$ cat config.mk
export PLATFORM = asap7
export DESIGN_NAME = ram_access_ctrl_flat
export DESIGN_NICKNAME = d
export VERILOG_FILES = /design/src/rtl/ram_access_ctrl_if.sv /design/src/rtl/ram_access_ctrl.sv /design/src/flat_wrapper.sv
export SDC_FILE = /design/constraint.sdc
export NUM_CORES = 1
export LEC_CHECK = 0
export BUFFER_PORTS_ARGS = -buffer_cell BUFx3_ASAP7_75t_R
export CAP_MARGIN = 5
export CORE_UTILIZATION = 40
export CORNER = TC
export CTS_CLUSTER_SIZE = 8
export DETAILED_ROUTE_END_ITERATION = 10
export MAX_ROUTING_LAYER = M5
export PLACE_DENSITY = 0.71
export SLEW_MARGIN = 20
export SYNTH_ARGS = -nofsm -noshare
export SYNTH_HDL_FRONTEND = slang
export SYNTH_SLANG_ARGS = --single-unit
$ cat constraint.sdc
# times in ps, capacitances in fF
create_clock -name clk -period 650 [get_ports clk]
set_input_delay 97.5 -clock clk [delete_from_list [all_inputs] [get_ports clk]]
set_output_delay 97.5 -clock clk [all_outputs]
set_load 2 [all_outputs]
$ cat src/rtl/ram_access_ctrl_if.sv
// Bundle of the fetch port, load/store port and RAM-side bus of ram_access_ctrl.
// master is the controller's view (it is the only master of the RAM); slave is the environment's view.
interface ram_access_ctrl_if;
  logic        if_req;
  logic [7:0]  if_addr;
  logic [31:0] if_data;
  logic        if_ack;
  logic        d_req;
  logic [5:0]  d_opcode;
  logic [7:0]  d_addr;
  logic [31:0] d_wdata;
  logic [31:0] d_rdata;
  logic        d_ack;
  logic        err;
  logic        busy;
  logic        mem_mfa;
  logic [5:0]  mem_opcode;
  logic [7:0]  mem_addr;
  logic [31:0] mem_wdata;
  logic [31:0] mem_rdata;
  logic        mem_mfc;

  modport master (
    input  if_req, if_addr, d_req, d_opcode, d_addr, d_wdata, mem_rdata, mem_mfc,
    output if_data, if_ack, d_rdata, d_ack, err, busy,
           mem_mfa, mem_opcode, mem_addr, mem_wdata
  );

  modport slave (
    output if_req, if_addr, d_req, d_opcode, d_addr, d_wdata, mem_rdata, mem_mfc,
    input  if_data, if_ack, d_rdata, d_ack, err, busy,
           mem_mfa, mem_opcode, mem_addr, mem_wdata
  );
endinterface

$ cat src/rtl/ram_access_ctrl.sv
// MFA/MFC sequencer sharing the 256-byte RAM between fetch (F) and load/store (D) ports.
// Optional macro ALIGN_CHECK_EN rejects misaligned halfword/word accesses without touching the RAM.
module ram_access_ctrl #(
  parameter int unsigned TIMEOUT_CYC = 15
) (
  input logic               clk,
  input logic               rst_n,
  ram_access_ctrl_if.master bus
);

  localparam logic [5:0] OP_LD   = 6'b001000;
  localparam logic [5:0] OP_LDUB = 6'b000001;
  localparam logic [5:0] OP_LDUH = 6'b000010;
  localparam logic [5:0] OP_LDSB = 6'b001001;
  localparam logic [5:0] OP_LDSH = 6'b001010;
  localparam logic [5:0] OP_ST   = 6'b000100;
  localparam logic [5:0] OP_STB  = 6'b000101;
  localparam logic [5:0] OP_STH  = 6'b000110;
  localparam logic [7:0] TIMEOUT_LAST = 8'(TIMEOUT_CYC - 1);

`ifdef ALIGN_CHECK_EN
  localparam bit ALIGN_EN = 1'b1;
`else
  localparam bit ALIGN_EN = 1'b0;
`endif

  typedef enum logic [1:0] {
    S_IDLE,
    S_ASSERT,
    S_WAIT,
    S_RELEASE
  } state_t;

  state_t     state, state_nx;
  logic       last_grant_d;
  logic       grant_d;
  logic [7:0] wait_cnt;
  logic       d_elig, f_elig, pick_d, pick_f;
  logic       d_ok, f_ok;
  logic       mem_is_store;
  logic       timeout_hit;

  function automatic logic op_supported(input logic [5:0] op);
    case (op)
      OP_LD, OP_LDUB, OP_LDUH, OP_LDSB, OP_LDSH, OP_ST, OP_STB, OP_STH: return 1'b1;
      default: return 1'b0;
    endcase
  endfunction

  function automatic logic op_aligned(input logic [5:0] op, input logic [7:0] addr);
    case (op)
      OP_LDUH, OP_LDSH, OP_STH: return !ALIGN_EN || (addr[0] == 1'b0);
      OP_LD, OP_ST:             return !ALIGN_EN || (addr[1:0] == 2'b00);
      default:                  return 1'b1;
    endcase
  endfunction

  // A requester still sees its own ack pulse high for one cycle after a
  // rejected grant; masking it keeps that held request from being re-granted.
  assign d_elig = bus.d_req & ~bus.d_ack;
  assign f_elig = bus.if_req & ~bus.if_ack;
  assign pick_d = d_elig && !(last_grant_d && f_elig);
  assign pick_f = !pick_d && f_elig;
  assign d_ok   = op_supported(bus.d_opcode) && op_aligned(bus.d_opcode, bus.d_addr);
  assign f_ok   = op_aligned(OP_LD, bus.if_addr);

  assign mem_is_store = (bus.mem_opcode == OP_ST) || (bus.mem_opcode == OP_STB) ||
                        (bus.mem_opcode == OP_STH);
  assign timeout_hit  = (wait_cnt == TIMEOUT_LAST);

  assign bus.mem_mfa = (state == S_ASSERT) || (state == S_WAIT);
  assign bus.busy    = (state != S_IDLE);

  always_ff @(posedge clk or negedge rst_n) begin
    if (!rst_n) state <= S_IDLE;
    else        state <= state_nx;
  end

  always_comb begin
    state_nx = state;
    case (state)
      S_IDLE:    if ((pick_d && d_ok) || (pick_f && f_ok)) state_nx = S_ASSERT;
      S_ASSERT:  state_nx = S_WAIT;
      S_WAIT:    if (bus.mem_mfc || timeout_hit) state_nx = S_RELEASE;
      S_RELEASE: if (!bus.mem_mfc) state_nx = S_IDLE;
      default:   state_nx = S_IDLE;
    endcase
  end

  always_ff @(posedge clk or negedge rst_n) begin
    if (!rst_n) begin
      last_grant_d   <= 1'b0;
      grant_d        <= 1'b0;
      wait_cnt       <= '0;
      bus.if_data    <= '0;
      bus.if_ack     <= 1'b0;
      bus.d_rdata    <= '0;
      bus.d_ack      <= 1'b0;
      bus.err        <= 1'b0;
      bus.mem_opcode <= '0;
      bus.mem_addr   <= '0;
      bus.mem_wdata  <= '0;
    end else begin
      bus.if_ack <= 1'b0;
      bus.d_ack  <= 1'b0;
      bus.err    <= 1'b0;
      case (state)
        S_IDLE: begin
          if (pick_d) begin
            last_grant_d <= 1'b1;
            if (d_ok) begin
              grant_d        <= 1'b1;
              bus.mem_opcode <= bus.d_opcode;
              bus.mem_addr   <= bus.d_addr;
              bus.mem_wdata  <= bus.d_wdata;
            end else begin
              bus.d_ack <= 1'b1;
              bus.err   <= 1'b1;
            end
          end else if (pick_f) begin
            last_grant_d <= 1'b0;
            if (f_ok) begin
              grant_d        <= 1'b0;
              bus.mem_opcode <= OP_LD;
              bus.mem_addr   <= bus.if_addr;
              bus.mem_wdata  <= '0;
            end else begin
              bus.if_ack <= 1'b1;
              bus.err    <= 1'b1;
            end
          end
        end
        S_ASSERT: wait_cnt <= '0;
        S_WAIT: begin
          if (bus.mem_mfc) begin
            if (!mem_is_store) begin
              if (grant_d) bus.d_rdata <= bus.mem_rdata;
              else         bus.if_data <= bus.mem_rdata;
            end
            if (grant_d) bus.d_ack  <= 1'b1;
            else         bus.if_ack <= 1'b1;
          end else if (timeout_hit) begin
            if (grant_d) bus.d_ack  <= 1'b1;
            else         bus.if_ack <= 1'b1;
            bus.err <= 1'b1;
          end else begin
            wait_cnt <= wait_cnt + 8'd1;
          end
        end
        default: ;
      endcase
    end
  end

endmodule

$ cat src/flat_wrapper.sv
// flat-port wrapper written by rule: the top's interface ports become plain ports
module ram_access_ctrl_flat 
#(
  parameter int unsigned TIMEOUT_CYC = 15
)
  (clk, rst_n, bus_if_req, bus_if_addr, bus_d_req, bus_d_opcode, bus_d_addr, bus_d_wdata, bus_mem_rdata, bus_mem_mfc, bus_if_data, bus_if_ack, bus_d_rdata, bus_d_ack, bus_err, bus_busy, bus_mem_mfa, bus_mem_opcode, bus_mem_addr, bus_mem_wdata);
  ram_access_ctrl_if bus_i ();
  input logic clk;
  input logic rst_n;
  input wire logic [$bits(bus_i.if_req)-1:0] bus_if_req;
  input wire logic [$bits(bus_i.if_addr)-1:0] bus_if_addr;
  input wire logic [$bits(bus_i.d_req)-1:0] bus_d_req;
  input wire logic [$bits(bus_i.d_opcode)-1:0] bus_d_opcode;
  input wire logic [$bits(bus_i.d_addr)-1:0] bus_d_addr;
  input wire logic [$bits(bus_i.d_wdata)-1:0] bus_d_wdata;
  input wire logic [$bits(bus_i.mem_rdata)-1:0] bus_mem_rdata;
  input wire logic [$bits(bus_i.mem_mfc)-1:0] bus_mem_mfc;
  output wire logic [$bits(bus_i.if_data)-1:0] bus_if_data;
  output wire logic [$bits(bus_i.if_ack)-1:0] bus_if_ack;
  output wire logic [$bits(bus_i.d_rdata)-1:0] bus_d_rdata;
  output wire logic [$bits(bus_i.d_ack)-1:0] bus_d_ack;
  output wire logic [$bits(bus_i.err)-1:0] bus_err;
  output wire logic [$bits(bus_i.busy)-1:0] bus_busy;
  output wire logic [$bits(bus_i.mem_mfa)-1:0] bus_mem_mfa;
  output wire logic [$bits(bus_i.mem_opcode)-1:0] bus_mem_opcode;
  output wire logic [$bits(bus_i.mem_addr)-1:0] bus_mem_addr;
  output wire logic [$bits(bus_i.mem_wdata)-1:0] bus_mem_wdata;
  assign bus_i.if_req = bus_if_req;
  assign bus_i.if_addr = bus_if_addr;
  assign bus_i.d_req = bus_d_req;
  assign bus_i.d_opcode = bus_d_opcode;
  assign bus_i.d_addr = bus_d_addr;
  assign bus_i.d_wdata = bus_d_wdata;
  assign bus_i.mem_rdata = bus_mem_rdata;
  assign bus_i.mem_mfc = bus_mem_mfc;
  assign bus_if_data = bus_i.if_data;
  assign bus_if_ack = bus_i.if_ack;
  assign bus_d_rdata = bus_i.d_rdata;
  assign bus_d_ack = bus_i.d_ack;
  assign bus_err = bus_i.err;
  assign bus_busy = bus_i.busy;
  assign bus_mem_mfa = bus_i.mem_mfa;
  assign bus_mem_opcode = bus_i.mem_opcode;
  assign bus_mem_addr = bus_i.mem_addr;
  assign bus_mem_wdata = bus_i.mem_wdata;
  ram_access_ctrl #(.TIMEOUT_CYC(TIMEOUT_CYC)) u_core (.clk(clk), .rst_n(rst_n), .bus(bus_i));
endmodule
==> flow_summary.toml, run 1 <==
[run_status]
status = "finished, final reports clean"

[timing]
period_share = 0.573
slew_violations = 0
finalHoldViolCount = 0
setup_viol = 0
tightest_slew_ps = 214
fmax_ghz = 2.68
setup_tns_ps = 0
skew_ps = 5.40
slew_headroom = 0.332
fin_crit_ps = 373
rsz0062_at_grt = "no"

[worst_setup_path]
critPathKind = "flip-flop to flip-flop"
reg2reg_depth = 7
worst-path-max-fanout = 66
required_ps = 713
end_kind = "flip-flop"
arrival_ps = 435
start_kind = "flip-flop"

[clocking]
clk_latency_ps = 83
cts_tree = "built"
ctsResizeCount = 0
cts.clk_slew.worst_paths_ps = 15
cts_buffer_depth = 2
root_buffer = "BUFx4"
cts_setup_buffers = 0
ctsHoldBuffers = 0
clock_sinks = 125
numCtsBuffers = 17
cts-htree-levels = 4

[route]
drt_iter0_drc = 172
vias = 6521
wl_um = 2010
wl_per_cell_um = 2.00
wl_m3_um = 918
drt-m2-wl_um = 727
drc = 0
dr_wl_m4_um = 196
via_per_inst = 6.51
dr.pass1.iters = 4
ant_nets = 0

[power]
leakage_nw = 87.1
p_per_area_mw_per_mm2 = 9090
vdd_drop_max_mv = 2.41

[logic_synthesis]
yosysTopAreaCell = "DFFASRHQNx1"
synth_top_area_frac = 0.543
yosysSeqAreaShare = 0.543
synth.area.top_cells = "DFFASRHQNx1 (54%), AND4x1 (7.7%), AO21x1 (6.5%), INVx1 (6.4%), AO22x2 (5.7%)"
synth_cells = 564
netlist_area_um2 = 87.2
synthArstFlopShare = 1.00
synth_ff_type = "DFFASRHQNx1"
ys_ff_latch = 125
ys_warn_count = 1
synth_cell_types = 35
synth_common_cells = "INVx1 (128), DFFASRHQNx1 (125), AND4x1 (66)"
yosysMostFrequentCell = "INVx1"
synth_area_per_cell_um2 = 0.155

[floorplanning]
dieHeight_um = 16.8
rows = 54
initial_core_util = 0.407
num_io_pins = 206
fp.dieW_um = 16.8
die_area_um2 = 281
core_area_um2 = 214

[cells_and_area]
nets = 972
fillers = 1198
diodes = 0
syn_to_final_growth_pct = 31.8
instances_no_fill = 1001
layout-drive-gt1-share = 0.375

[global_route]
track_usage = 0.113
grt_pass1_wl_um = 3110
overflow = 0
grt_max_degree = 71
grt_pass1_vias = 6037

[run]
maxCapViolations = 0

[placement]
gp_congestion = 0.585
port_buffers = 205
place_inst = 964
place_hpwl_um = 1460

[worst_hold_path]
holdCritPathClass = "input port to asynchronous set/reset pin"
[layout by cell type (no fill, tap or decap)]
cell / netlist / routed
INVx1: 128 / 128
BUFx3: 1 / 208
AOI22x1: 1 / 1
DFFASRHQNx1: 125 / 125
NOR2x2: 1 / 1
TIEHIx1: 1 / 125
AOI21x1: 4 / 4
AND5x2: 1 / 1
NAND2x1: 3 / 3
OR2x2: 3 / 3
INVx3: 0 / 5
AO21x2: 9 / 9
XOR2x2: 1 / 1
OR4x1: 2 / 2
AO221x1: 2 / 2
BUFx4: 0 / 1
AO21x1: 65 / 65
NAND3x1: 2 / 2
INVx4: 0 / 3
AND5x1: 3 / 3
BUFx6f: 15 / 7
INVx6: 0 / 2
AND3x1: 9 / 9
OA31x2: 9 / 9
OA21x2: 3 / 3
OA211x2: 3 / 3
AO22x1: 2 / 2
OR5x1: 2 / 2
AOI211x1: 1 / 1
NOR3x1: 1 / 1
BUFx10: 0 / 18
INVx5: 0 / 2
AO22x2: 34 / 34
AND2x2: 22 / 22
AND2x4: 3 / 3
OR3x1: 12 / 12
AND4x1: 66 / 66
NOR2x1: 5 / 5
[per-stage QoR]
step                total power [mW]  area [um2]  utilization  setup WS, ps  hold WS (ps)
floorplan                      0.656        92.6            -           364          55.0
detailed placement             0.819         109        0.510           227          58.5
global placement               0.815         109        0.510           227          57.4
finish                          1.04         115        0.537           277          31.9
CTS                             1.05         114        0.533           227          29.3
global route                    1.08         115        0.537           263          25.8
[kinds of logic (layout without fill, tap and decap cells)]
| family | Yosys count | in the layout | share of synthesized area |
|---|---|---|---|
| AO/OA/AOI/OAI | 133 | 133 | 0.178 |
| XOR/XNOR | 1 | 1 | 0.00184 |
| buffers and inverters | 169 | 374 | 0.120 |
| flip-flops | 125 | 125 | 0.543 |
| other | 1 | 125 | 0.000502 |
| AND/OR/NAND/NOR | 135 | 135 | 0.156 |
[path summary, 6_finish.rpt]
| path | slack [ps] | start | end |
|---|---|---|---|
| max in group asynchronous | 482 | rst_n | u_core.bus.mem_wdata[24]$_DFFE_PN0P_ |
| worst max register to register | 277 | u_core.bus.mem_opcode[3]$_DFFE_PN0P_ | u_core.bus.if_data[24]$_DFFE_PN0P_ |
| min in group clk | 32 | bus_d_wdata[12] | u_core.bus.mem_wdata[12]$_DFFE_PN0P_ |
| worst max-delay path | 277 | u_core.bus.mem_opcode[3]$_DFFE_PN0P_ | u_core.bus.if_data[24]$_DFFE_PN0P_ |
| worst min-delay path | 32 | rst_n | u_core.bus.if_data[25]$_DFFE_PN0P_ |
| worst min register to register | 58 | u_core.bus.d_rdata[7]$_DFFE_PN0P_ | u_core.bus.d_rdata[7]$_DFFE_PN0P_ |
[area by class of cell]
class / count / area, um2 / area share
clock buffers: 19 / 3.78 / 0.0329
inverters: 128 / 5.60 / 0.0487
clock inverters: 12 / 1.06 / 0.00926
repair buffers: 215 / 19.2 / 0.167
tie cells: 125 / 5.47 / 0.0476
flip-flops and latches: 125 / 47.4 / 0.412
well taps: 108 / 3.15 / 0.0274
multi-input cells: 269 / 29.3 / 0.255
[critical path: stages, from the launching register on]
cell	delay, ps
DFFASRHQNx1	64
INVx1	15
OR5x1	45
BUFx3	62
NAND3x1	70
BUFx6f	37
BUFx6f	26
AO21x2	24
[registers in the layout (all words and copies together) (netlist names)]
name,cells
u_core.bus.if_ack,1
u_core.bus.mem_wdata,32
u_core.bus.d_rdata,32
u_core.grant_d,1
u_core.state,2
u_core.wait_cnt,8
u_core.last_grant_d,1
u_core.bus.if_data,32
u_core.bus.d_ack,1
u_core.bus.err,1
u_core.bus.mem_addr,8
u_core.bus.mem_opcode,6
[report_power, final]
part / internal [mW] / leakage [nW] / switching, mW
logic: 0.235 / 60.4 / 0.224
registers: 0.323 / 19.8 / 0.0333
clock network: 0.129 / 6.90 / 0.100
[metal layers]
layer  global-route usage  vias up  part of all wire
M7                      -        -                 0
M3                  0.162      460              0.46
M2                  0.194     3484              0.36
M1                      -     2406                 -
M5                 0.0451        0             0.082
M6                      -        0                 0
M4                 0.0313      171             0.098
(Power assumes the default switching activity.)
==> run 2, diff against run 1 <==
- clock period: 650 -> 370 ps (I/O delays scaled with it)
==> run 2 against run 1 <==
Sequential share of layout area is 1.1 points lower. First-iteration DRC count is 22% higher. Cell count is 4.2% higher. Core utilization is 1.5 points higher. Setup slack worse by 230 ps. Critical path type unchanged. Largest power group unchanged.
==> flow_summary.toml, run 2 (synthesis gave the netlist of run 1 again) <==
[route]
drc = 0
dr.pass1.iters = 4
wl_m3_um = 968
via_per_inst = 6.40
drt-m2-wl_um = 728
drt_iter0_drc = 210
dr_wl_m4_um = 205
vias = 6676
wl_um = 2040
ant_nets = 0
wl_per_cell_um = 1.96

[global_route]
grt_pass1_wl_um = 3180
track_usage = 0.115
grt_max_degree = 90
overflow = 0
grt_pass1_vias = 6331

[power]
p_per_area_mw_per_mm2 = 15700
leakage_nw = 89.3
vdd_drop_max_mv = 4.34

[timing]
finalHoldViolCount = 0
slew_headroom = 0.378
setup_viol = 0
setup_tns_ps = 0
period_share = 0.874
tightest_slew_ps = 199
slew_violations = 0
skew_ps = 5.47
fmax_ghz = 3.09
timing.final.ws_setup_ps = 46.5
whs_ps = 5.75
rsz0062_at_grt = "no"
fin_crit_ps = 324

[cells_and_area]
syn_to_final_growth_pct = 35.4
layout_common_cells = "BUFx3 (214), INVx1 (128), DFFASRHQNx1 (125), TIEHIx1 (125), AND4x1 (66)"
largest_registers = "u_core.bus.d_rdata (32), u_core.bus.if_data (32), u_core.bus.mem_wdata (32)"
layout_commonest_cell = "BUFx3"
post-route-util = 0.551
layout-drive-gt1-share = 0.403
diodes = 0
nets = 1013

[placement]
dp_slack_ps = 58.1
gp_congestion = 0.585
place_hpwl_um = 1470
port_buffers = 205

[run]
maxCapViolations = 0

[worst_setup_path]
worst-path-max-fanout = 41
max_stage_delay_ps = 86
critPathKind = "flip-flop to flip-flop"
arrival_ps = 386
path_delay_family = "compound AO/OA/AOI/OAI gates"
crit_buf_inv = 1
worstPathCellList = "AND2x4, OA211x2, NOR2x2, BUFx6f, AO22x2"
slowest_stage = "DFFASRHQNx1"
start_kind = "flip-flop"
required_ps = 432
end_kind = "flip-flop"

[clocking]
clk_latency_ps = 83
clock_sinks = 125
cts_buffer_depth = 2
ctsResizeCount = 0
cts_tree = "built"
cts.clk_slew.worst_paths_ps = 15
root_buffer = "BUFx4"
numCtsBuffers = 17
cts-htree-levels = 4

[floorplanning]
initial_core_util = 0.407
fp.dieW_um = 16.8
die_area_um2 = 281
num_io_pins = 206
dieHeight_um = 16.8
rows = 54
core_area_um2 = 214

[worst_hold_path]
holdCritPathClass = "input port to flip-flop"

[run_status]
status = "finished, final reports clean"
[run 2: cell count changes in the layout (fill, tap and decap cells not counted), sizes merged]
cell and change:
INV -2, CKINVDC +1, BUF +43
[run 2: per-stage QoR]
stage / power, mW / std cells / area (um2)
after floorplan: 1.15 / 688 / 92.6
after global placement: 1.44 / 971 / 110
after detailed placement: 1.44 / 971 / 110
after CTS: 1.86 / 1040 / 118
after global routing: 1.92 / 1043 / 118
final: 1.85 / 1043 / 118
[run 2: report_power, final]
part | switching, mW | internal, mW
registers | 0.0583 | 0.567
clock network | 0.175 | 0.237
logic | 0.400 | 0.417
[run 2: layer usage]
layer | vias up | share of wire | global-route usage
M1 | 2489 | - | -
M2 | 3555 | 0.36 | 0.193
M3 | 472 | 0.47 | 0.172
M4 | 160 | 0.10 | 0.0303
M5 | 0 | 0.069 | 0.0390
M6 | 0 | 0 | -
M7 | - | 0 | -
[run 2: final timing paths]
| kind | end | from | depth (start not counted) | slack [ps] |
|---|---|---|---|---|
| min | u_core.bus.d_rdata[23]$_DFFE_PN0P_ | bus_mem_rdata[23] | 3 | 6 |
| min reg2reg | u_core.bus.mem_opcode[3]$_DFFE_PN0P_ | u_core.bus.mem_opcode[3]$_DFFE_PN0P_ | 1 | 56 |
| max | u_core.bus.mem_wdata[14]$_DFFE_PN0P_ | u_core.state[1]$_DFFE_PN0P_ | 5 | 46 |
| min in group asynchronous | u_core.bus.d_rdata[26]$_DFFE_PN0P_ | rst_n | 3 | 15 |
| max reg2reg | u_core.bus.mem_wdata[14]$_DFFE_PN0P_ | u_core.state[1]$_DFFE_PN0P_ | 5 | 46 |
| max in group asynchronous | u_core.wait_cnt[6]$_DFFE_PN0P_ | rst_n | 4 | 222 |
[run 2: final cells by class]
class / instances / area [um2]
tie cells: 125 / 5.47
multi-input cells: 269 / 29.3
clock buffers: 21 / 4.02
fillers: 1146 / 96.1
repair buffers: 256 / 22.0
inverters: 128 / 5.60
clock inverters: 11 / 1.20
well taps: 108 / 3.15
flip-flops and latches: 125 / 47.4
[run 2: repair_timing]
item,4_1_cts,5_1_grt
hold endpoints to repair,72,5
setup buffers,0,0
hold buffers,37,3
[run 2: worst min-delay path: cells and delay by family]
kind | cells | cell delay, ps
buffers and inverters | 1 | 14
AND/OR/NAND/NOR | 1 | 15
AO/OA/AOI/OAI | 1 | 17
==> run 3, diff against run 2 <==
- BUFFER_PORTS_ARGS: -buffer_cell BUFx3_ASAP7_75t_R -> not set
- DONT_BUFFER_PORTS: not set -> 1
- PLACE_DENSITY: 0.71 -> 0.63
- SKIP_LAST_GASP: not set -> 1
==> run 3 against run 2 <==
Hold slack improved by 0.48 ps. Total power down 10%. Cell count fell by 12%. Sequential share of layout area up 4.6 points. Via count decreased by 5.6%. Critical path type unchanged. Clock power fell by 2%. Setup slack lost 20 ps. Die area unchanged. Sequential power barely moved. Largest power group unchanged. First-iteration DRC count shrank 28%. Maximum frequency fell by 5.8%.
==> flow_summary.toml, run 3 (synthesis gave the netlist of run 1 again) <==
[timing]
skew_ps = 7.46
period_share = 0.928
setup_tns_ps = 0
finalHoldViolCount = 0
setup_viol = 0
timing.final.ws_setup_ps = 26.5
tightest_slew_ps = 213
fmax_ghz = 2.91
slew_violations = 0
rsz0062_at_grt = "no"
slew_headroom = 0.336
fin_crit_ps = 343
whs_ps = 6.23

[cells_and_area]
fin_area_um2 = 106
layout_commonest_cell = "INVx1"
largest_registers = "u_core.bus.d_rdata (32), u_core.bus.if_data (32), u_core.bus.mem_wdata (32)"
nets = 891
syn_to_final_growth_pct = 21.3
layout-drive-gt1-share = 0.314
diodes = 0
layout_common_cells = "INVx1 (128), BUFx2 (125), DFFASRHQNx1 (125), TIEHIx1 (125), AND4x1 (66)"
multi_input_area_um2 = 29.3
instances_no_fill = 921
post-route-util = 0.494
seq_area_um2 = 47.4
fillers = 1052

[placement]
dpl_cell_area_um2 = 91.7
place_inst = 764
dp_slack_ps = 58.0
place_hpwl_um = 1370
gp_congestion = 0.603
port_buffers = 0

[route]
drc = 0
drt_iter0_drc = 152
via_per_inst = 6.84
dr.pass1.iters = 4
ant_nets = 0
vias = 6302
wl_per_cell_um = 2.18
wl_um = 2010

[floorplanning]
dieHeight_um = 16.8
rows = 54
core_area_um2 = 214
fp.dieW_um = 16.8
die_area_um2 = 281
num_io_pins = 206
initial_core_util = 0.407

[clocking]
cts.clk_slew.worst_paths_ps = 16
clk_latency_ps = 85
cts_buffer_depth = 2
numCtsBuffers = 17
clock_sinks = 125
root_buffer = "BUFx4"
cts-htree-levels = 4
cts_tree = "built"

[worst_setup_path]
r2r_start = "u_core.state[1]$_DFFE_PN0P_"
start_kind = "flip-flop"
endpoint = "u_core.bus.mem_wdata[19]$_DFFE_PN0P_"
r2r-end = "u_core.bus.mem_wdata[19]$_DFFE_PN0P_"
critical_path_depth = 6
path_delay_family = "compound AO/OA/AOI/OAI gates"
reg2reg_depth = 6
crit_buf_inv = 2
cp-startpoint = "u_core.state[1]$_DFFE_PN0P_"
required_ps = 433
end_kind = "flip-flop"
worstPathCellList = "AND2x4, OA211x2, NOR2x2, BUFx6f, AO22x2, BUFx2"
slowest_stage = "DFFASRHQNx1"
r2r_slack_ps = 27
worst-path-max-fanout = 39
arrival_ps = 407
max_stage_delay_ps = 87
critPathKind = "flip-flop to flip-flop"

[run_status]
status = "finished, final reports clean"

[power]
leakage_nw = 70.9
clkPwrFrac = 0.242
power_mw = 1.67
p_per_area_mw_per_mm2 = 15800
vdd_drop_max_mv = 4.04
seqPwrFrac = 0.376
switching_share = 0.360
intPower_mw = 1.07
power.switching_uw = 601
combPwrFrac = 0.382

[global_route]
use_m2 = 0.186
m4_usage = 0.0377
grt_pass1_wl_um = 3100
m3_usage = 0.167
grt_pass1_vias = 5891
busiest_layer = "M2"
track_usage = 0.113
grt_max_degree = 126
overflow = 0

[worst_hold_path]
holdCritPathClass = "input port to flip-flop"

[run]
maxCapViolations = 0
run 3: cell count changes in the layout (fill, tap and decap cells not counted), sizes merged:
cell	previous run	this run
CKINVDC	1	0
INV	138	140
BUF	277	154
run 3: cell type report:
| class | instances | share of cell area |
|---|---|---|
| Inverter | 128 | 0.0529 |
| Sequential cell | 125 | 0.448 |
| Clock inverter | 12 | 0.0101 |
| Clock buffer | 20 | 0.0361 |
| Tap cell | 108 | 0.0298 |
| Tie cell | 125 | 0.0517 |
| Multi-Input combinational cell | 269 | 0.277 |
| Timing Repair Buffer | 134 | 0.0951 |
run 3: power by group through the flow:
| stage | clock [mW] | sequential, mW | combinational, mW |
|---|---|---|---|
| finish | 0.403 | 0.627 | 0.638 |
| global route | 0.422 | 0.635 | 0.670 |
| CTS | 0.407 | 0.628 | 0.640 |
| detailed placement | 0 | 0.635 | 0.556 |
| global placement | 0 | 0.633 | 0.550 |
| floorplan | 0 | 0.621 | 0.531 |
run 3: worst min-delay path, stage by stage:
cell and delay, ps:
BUFx2 16, AND4x1 15, AO21x1 17
run 3: timing repair:
| item | CTS | global route |
|---|---|---|
| endpoints found under the setup margin | 0 | 0 |
| endpoints found under the hold margin | 232 | 4 |
| setup buffers | 0 | 0 |
| hold buffers | 122 | 3 |
run 3: worst min-delay path by stage:
stage | from | to | cells past startpoint
2_1_floorplan | rst_n | u_core.bus.d_ack$_DFF_PN0_ | 0
3_3_place_gp | rst_n | u_core.bus.mem_wdata[17]$_DFFE_PN0P_ | 0
3_5_place_dp | rst_n | u_core.bus.if_data[23]$_DFFE_PN0P_ | 0
4_1_cts | bus_mem_mfc | u_core.bus.d_rdata[30]$_DFFE_PN0P_ | 2
5_1_grt | bus_d_wdata[9] | u_core.bus.mem_wdata[9]$_DFFE_PN0P_ | 3
6_report | bus_mem_rdata[14] | u_core.bus.d_rdata[14]$_DFFE_PN0P_ | 3
run 3: layer usage:
layer  wire length (um)  share of wire
M7                    0              0
M6                    0              0
M5                  139          0.069
M4                  242           0.12
M3                  938           0.47
M2                  685           0.34
